--- src/rtl/mem_loader.sv ---
// Host-side initiator for the 16x4 register memory: LOAD streams nibbles in, DUMP streams them out.
// Optional running checksum of loaded nibbles is enabled by defining LOADER_CHECKSUM_EN.
module mem_loader #(
    parameter int MEMORY_REGISTERS     = 16,
    parameter int REGISTER_WIDTH       = 4,
    parameter int MEMORY_ADDRESS_WIDTH = 4
) (
    input  logic                            clk_i,
    input  logic                            reset_i,
    input  logic                            load_start_i,
    input  logic                            dump_start_i,
    input  logic                            in_valid_i,
    input  logic [REGISTER_WIDTH-1:0]       in_data_i,
    output logic                            in_ready_o,
    output logic                            out_valid_o,
    output logic [REGISTER_WIDTH-1:0]       out_data_o,
    input  logic                            out_ready_i,
    output logic                            mem_write_en_o,
    output logic                            mem_read_en_o,
    output logic [MEMORY_ADDRESS_WIDTH-1:0] mem_addr_o,
    output logic [REGISTER_WIDTH-1:0]       mem_data_o,
    input  logic [REGISTER_WIDTH-1:0]       mem_data_i,
    output logic                            cpu_halt_o,
    output logic                            busy_o,
    output logic                            done_o,
    output logic [REGISTER_WIDTH-1:0]       checksum_o,
    output logic [1:0]                      dbg_state
);
    localparam int AW = MEMORY_ADDRESS_WIDTH;
    localparam logic [AW-1:0] LAST_ADDR = AW'(MEMORY_REGISTERS - 1);

    typedef enum logic [1:0] {
        IDLE     = 2'd0,
        LOAD     = 2'd1,
        DUMP_RD  = 2'd2,
        DUMP_OUT = 2'd3
    } state_t;

    state_t        state;
    logic [AW-1:0] cnt;
    logic          in_fire;
    logic          out_fire;

    // Handshakes: a beat moves on a rising edge where valid && ready are both 1.
    // Valid, once raised, holds with its data stable until that edge; ready may change freely.
    assign in_fire  = (state == LOAD) && in_valid_i;
    assign out_fire = (state == DUMP_OUT) && out_ready_i;

`ifdef LOADER_CHECKSUM_EN
    logic [REGISTER_WIDTH-1:0] checksum;
    assign checksum_o = checksum;
`else
    assign checksum_o = '0;
`endif

    always_ff @(posedge clk_i) begin
        if (reset_i) begin
            state      <= IDLE;
            cnt        <= '0;
            out_data_o <= '0;
            done_o     <= 1'b0;
`ifdef LOADER_CHECKSUM_EN
            checksum   <= '0;
`endif
        end else begin
            done_o <= 1'b0;
            case (state)
                IDLE: begin
                    cnt <= '0;
                    if (load_start_i) begin
                        state <= LOAD;
`ifdef LOADER_CHECKSUM_EN
                        checksum <= '0;
`endif
                    end else if (dump_start_i) begin
                        state <= DUMP_RD;
                    end
                end
                LOAD: begin
                    if (in_fire) begin
`ifdef LOADER_CHECKSUM_EN
                        checksum <= checksum + in_data_i;
`endif
                        if (cnt == LAST_ADDR) begin
                            state  <= IDLE;
                            cnt    <= '0;
                            done_o <= 1'b1;
                        end else begin
                            cnt <= cnt + 1'b1;
                        end
                    end
                end
                DUMP_RD: begin
                    out_data_o <= mem_data_i;
                    state      <= DUMP_OUT;
                end
                DUMP_OUT: begin
                    if (out_fire) begin
                        if (cnt == LAST_ADDR) begin
                            state  <= IDLE;
                            cnt    <= '0;
                            done_o <= 1'b1;
                        end else begin
                            cnt   <= cnt + 1'b1;
                            state <= DUMP_RD;
                        end
                    end
                end
                default: state <= IDLE;
            endcase
        end
    end

    // Bus strobes decode from state so they can never overlap and are quiet in IDLE.
    assign in_ready_o     = (state == LOAD);
    assign out_valid_o    = (state == DUMP_OUT);
    assign mem_write_en_o = in_fire;
    assign mem_read_en_o  = (state == DUMP_RD);
    assign mem_addr_o     = cnt;
    assign mem_data_o     = in_fire ? in_data_i : '0;
    assign cpu_halt_o     = (state != IDLE);
    assign busy_o         = (state != IDLE);
    assign dbg_state      = state;

endmodule

--- config.mk ---
export PLATFORM = asap7
export DESIGN_NAME = mem_loader
export DESIGN_NICKNAME = d
export VERILOG_FILES = /design/src/rtl/mem_loader.sv
export SDC_FILE = /design/constraint.sdc
export NUM_CORES = 1
export LEC_CHECK = 0
export BUFFER_PORTS_ARGS = -buffer_cell BUFx3_ASAP7_75t_R
export CAP_MARGIN = 5
export CORE_MARGIN = 1
export CORE_UTILIZATION = 46
export CORNER = TC
export DETAILED_ROUTE_END_ITERATION = 6
export PLACE_DENSITY_LB_ADDON = 0.15
export REMOVE_ABC_BUFFERS = 1
export SETUP_SLACK_MARGIN = 2.0
export SYNTH_ARGS = -nofsm -noshare
export SYNTH_HDL_FRONTEND = slang
export SYNTH_SLANG_ARGS = --single-unit
--- constraint.sdc ---
# times in ps, capacitances in fF
create_clock -name clk_i -period 220 [get_ports clk_i]
set_input_delay 0 -clock clk_i [delete_from_list [all_inputs] [get_ports clk_i]]
set_output_delay 0 -clock clk_i [all_outputs]
set_load 1 [all_outputs]
After elaboration in Yosys (flattened, before gate mapping)

Cells that the tools add are included.

Latch bits: 0
Output and inout port bits: 25
Logic and storage cells: 36
Flip-flop bits (word level): 11
Bits of input ports: 14
Memories kept: 0
Memory bits (writable): 0
Bits in read-only memories: 0

Shift-type cells: 0
$mul: 0
Bitwise operators: 0
Eq/ne operators: 8
Multiplexer cells: 16
$add $sub $neg: 1
Reduce and logical (&&, ||, !) cells: 7
$lt $le $gt $ge: 0
Div/mod/pow operators: 0

Operators by type and width:

| cell                                                 | count |
|---|---|
| two-way mux 4 bit                                    | 4 |
| two-way mux 2 bit                                    | 6 |
| one-hot mux 4 bit (3 select lines)                   | 1 |
| one-hot mux 2 bit (4 select lines)                   | 1 |
| != test 2 x 1 -> 1 bit (second input constant)       | 3 |
| adder 4 x 1 -> 4 bit (second input constant)         | 1 |
| equality test 2 bit (second input constant)          | 2 |
| equality test 4 bit (second input constant)          | 1 |
| AND reduction 4 bit                                  | 1 |
| two-way mux 1 bit                                    | 3 |
| != test 3 bit (second input constant)                | 1 |
| AND reduction 3 bit                                  | 1 |
| nonzero test 3 bit                                   | 1 |
| equality test 2 x 1 -> 1 bit (second input constant) | 1 |
| logical AND 1 bit                                    | 2 |
| logical NOT 2 bit                                    | 1 |
| one-hot mux 1 bit (2 select lines)                   | 1 |
| nonzero test 2 bit                                   | 1 |

Logic depth before layout (Yosys ltp)

Word-level depth: 4
Gate-level depth with buffers: 5
Mapped depth without buffers: 4

Worst setup path after synthesis

No wires, ideal clock.

Path type: reg-to-reg
From: register state[1], in the netlist dbg_state[1]
To: register cnt[1], in the netlist mem_addr_o[1]
Buffers on the path: 1
Required time: 199.4 ps
Path slack: 23.5 ps
Cell stages (with the launch flop): 6
Arrival: 175.9 ps
Path through: DFFHQNx1 > BUFx12f > OA21x2 > AOI21x1 > OR4x1 > AOI21x1

Word-level cells in the longest chain between the ends: 4

RTL lines:

| what                                                                       | line       | source |
|---|---|---|
| from (decl)                                                                | 39         | `state_t state;` |
| from (signal assigned)                                                     | 58         | `state <= IDLE;` |
| from (signal assigned)                                                     | 71         | `state <= LOAD;` |
| from (signal assigned)                                                     | 76         | `state <= DUMP_RD;` |
| equality test 2 bit / equality test 2 x 1 -> 1 bit (equally long branches) | 47, 67, 46 |  |
| logical AND 1 bit (on tied branches)                                       | 47, 46     |  |
| != test 2 x 1 -> 1 bit (no line)                                           | --         |  |
| AND reduction 3 bit (no line)                                              | --         |  |
| to (signal assigned)                                                       | 89         | `cnt <= cnt + 1'b1;` |
| to (signal assigned)                                                       | 104        | `cnt <= cnt + 1'b1;` |
| to (decl)                                                                  | 40         | `logic [AW-1:0] cnt;` |

Parallel ways exist; a longest one is shown, timed or not.
A chain may end at the register's enable or synchronous reset.

Worst setup path in the final report

From: register state[0], in the netlist dbg_state[0]
To: register cnt[1], in the netlist mem_addr_o[1]

Same word-level chain as after synthesis.

==> key figures <==
Clock tree
  – Max H-tree Level: 1
  – Sink Count: 11
  – TritonCTS clock tree: done
  – Clock root cell: BUFx2
  – Clock Path Buffers: 2
  – Worst skew pair latency: roughly 40 ps
  – Worst-path clk slew: between 20 and 25 ps
  – CTS buffer count: 3

Timing
  – Worst-margin pin slew: approximately 57 ps
  – Final period utilization: a little over nine tenths
  – Min Tclk post-route: between 200 and 250 ps
  – Rel. slew slack: 82.2%
  – Slew Limit Fails: 0
  – Final setup vio count: 0
  – F_max: ~4700 MHz
  – Unrepaired setup endpoints after global routing: true
  – Fin Clk Skew: 2.65 ps
  – Hold Fails Final Rpt: 0
  – Setup TNS: 0 ps

Final layout
  – ANT cells: 0
  – Post-Layout Cell Count: 164
  – Area Overhead vs Synth: 46.2%
  – Final Cell Area: about 15 µm²
  – Final net count: 147
  – Share of cells above drive strength 1: between 60% and 70%

Power and ir drop
  – Sequential fraction of design power: between 30 and 40%
  – P_sw: between 50 and 60 µW
  – Leak: 0.0149 µW
  – Comb power frac: just under 40%
  – Power Total: 176 µW
  – Sw Ratio: ~30%
  – Internal Power: 123 µW
  – Peak supply drop: 4590 µV
  – Clk pwr share: a little over a fifth
  – PD cells: 12,000 nW/µm²

Floorplanning
  – Core Box Area: 19.8 µm²
  – FP Rows: 16
  – Initial core utilization: between 50% and 60%
  – Die area: approximately 44 µm²
  – Die height: approximately 6.7 µm
  – Ports: 39
  – Die X: 6.67 µm

Synth
  – Post-synthesis compound-gate area fraction: 28.6%
  – Top cell type's share of synthesized area: a little under a third
  – Xor-xnor portion of the synthesized cell area: 0%
  – Adder-Cell Fraction of Synth Area: 0%
  – Simple-Gate Fraction of Synth Area: between 20% and 30%
  – Distinct cells, synth: 24
  – Synth warnings: 1
  – Leading area contributor after synthesis: DFFHQNx1
  – Post-Synthesis Cell Area: around 10 µm²
  – Top cells by area, synth: DFFHQNx1 (32%), OA211x2 (8.1%), AND2x2 (7.8%)
  – Largest family of logic cells by synthesized area: compound AO/OA/AOI/OAI gates
  – Syn Inst Count: 86
  – Register area share after synthesis: between 30% and 40%
  – Mapped Avg Cell Area: 0.117 µm²
  – #FFs+latches synth: 11

Place
  – Number of port buffers: 34
  – GP Congestion: approximately 0.47
  – Placed Cells: ~150
  – Post-DP HPWL: around 180 µm
  – Placed Area: 13.5 µm²

Setup path
  – Crit path DAT: about 240 ps
  – Crit path launch type: flip-flop
  – CP Class: flip-flop to flip-flop
  – Crit path capture type: flip-flop
  – Setup slack, reg-to-reg: around 6.6 ps
  – Worst Path Required: 248 ps
  – Worst Path Max Fanout: 5

Route
  – DR vias: a little over 900
  – ANT nets after route: 0
  – DRC viols: 0
  – Drt pass-1 iters: 2
  – Avg Vias per Cell: around 5.5
  – Avg WL per Cell: between 1 and 1.5 µm
  – DRT Wirelength: about 230 µm
  – Drt initial violations: 22

Run
  – Total of max-cap violations: 0

Hold path
  – HP Class: input port to flip-flop

Global route
  – First-pass GRT wire length: roughly 360 µm
  – Largest net degree at the start of global routing: 15
  – Gr usage total: just under 7%
  – Number of global-route vias before repair: between 800 and 900
  – Grt ovf: 0

Status
  – Status: complete, no violations
final timing paths:
path	to	depth (start not counted)	startpoint
worst max-delay path	mem_addr_o[1]	5	dbg_state[0]
worst min-delay path	mem_addr_o[2]	4	out_ready_i
worst max register to register	mem_addr_o[1]	5	dbg_state[0]
worst min register to register	mem_addr_o[2]	1	mem_addr_o[2]
sequential cells by signal, indices dropped and copies added, names as in the netlist:
register,flops
out_data_o,4
mem_addr_o,4
done_o,1
dbg_state,2
cell usage after synthesis:
cell	count
NAND2x1	2
NAND2x2	1
AND3x1	2
AOI21x1	3
INVx2	2
BUFx3	1
BUFx2	6
OA211x2	7
AND2x2	9
BUFx12f	1
OR3x1	5
INVx1	12
NOR2x2	1
OR4x1	3
OA21x2	6
AOI211x1	1
DFFHQNx1	11
TIELOx1	1
AO22x1	1
OAI21x1	3
BUFx6f	1
INVx3	1
AO21x1	5
NOR2x1	1
power by group through the flow:
stage          Clock [µW]  Combinational [µW]  Sequential (µW)
3_3_place_gp            0                62.6             70.4
3_5_place_dp            0                62.8             70.6
6_report             38.1                70.1             67.9
2_1_floorplan           0                32.8             74.7
4_1_cts              38.4                67.3             67.7
5_1_grt              40.9                73.4             68.0
kinds of logic (layout without fill, tap and decap cells):
family,Yosys count,in the layout
compound gates,26,26
simple gates,24,24
buf+inv,24,67
flops,11,11
other cells,1,4
cells in the final DEF (no fill, tap or decap):
master,count
AND2x2,9
AND3x1,1
AND3x2,1
AO21x1,5
AO22x1,1
AOI211x1,1
AOI21x1,3
BUFx2,12
BUFx3,38
BUFx6f,2
DFFHQNx1,11
INVx1,12
INVx2,2
INVx3,1
NAND2x1,2
NAND2x2,1
NOR2x1,1
NOR2x2,1
OA211x2,7
OA21x2,6
OAI21x1,3
OR3x1,5
OR4x1,3
TIELOx1,4
layer usage:
layer	GRT usage (%)	vias to the layer above	wire (µm)
M1	-	369	-
M2	12.0	446	69
M3	12.8	67	102
M4	3.69	25	29
M5	5.27	0	27
M6	0	0	0
M7	0	-	0
repair_timing:
action	4_1_cts	5_1_grt
endpoints found under the setup margin	4	6
hold buffers	6	2
gates resized for setup	0	3
setup buffers	2	1
hold endpoints to repair	7	1
area by class of cell:
class,instances,area [µm²]
tap,32,0.933
sequential,11,3.21
inverter,15,0.714
fill,115,5.16
timing repair buffer,48,4.20
multi-input combinational,50,5.15
tie,4,0.175
clock buffer,4,0.292
critical path, stage by stage, from the launching register on:
cell	delay (ps)
DFFHQNx1	75
BUFx3	28
OA21x2	22
AOI21x1	19
OR4x1	44
AOI21x1	13
metrics by stage:
| step | utilization (%) | setup slack [ps] | hold slack (ps) |
|---|---|---|---|
| floorplan | - | -21.3 | -5.29 |
| detailed placement | 67.9 | 8.40 | 15.2 |
| global placement | 67.9 | 12.7 | 15.2 |
| global route | 74.0 | 0.518 | 1.87 |
| finish | 74.0 | 6.62 | 1.09 |
| CTS | 72.4 | 3.94 | 0.109 |
Power figures use the tool's default switching activity.
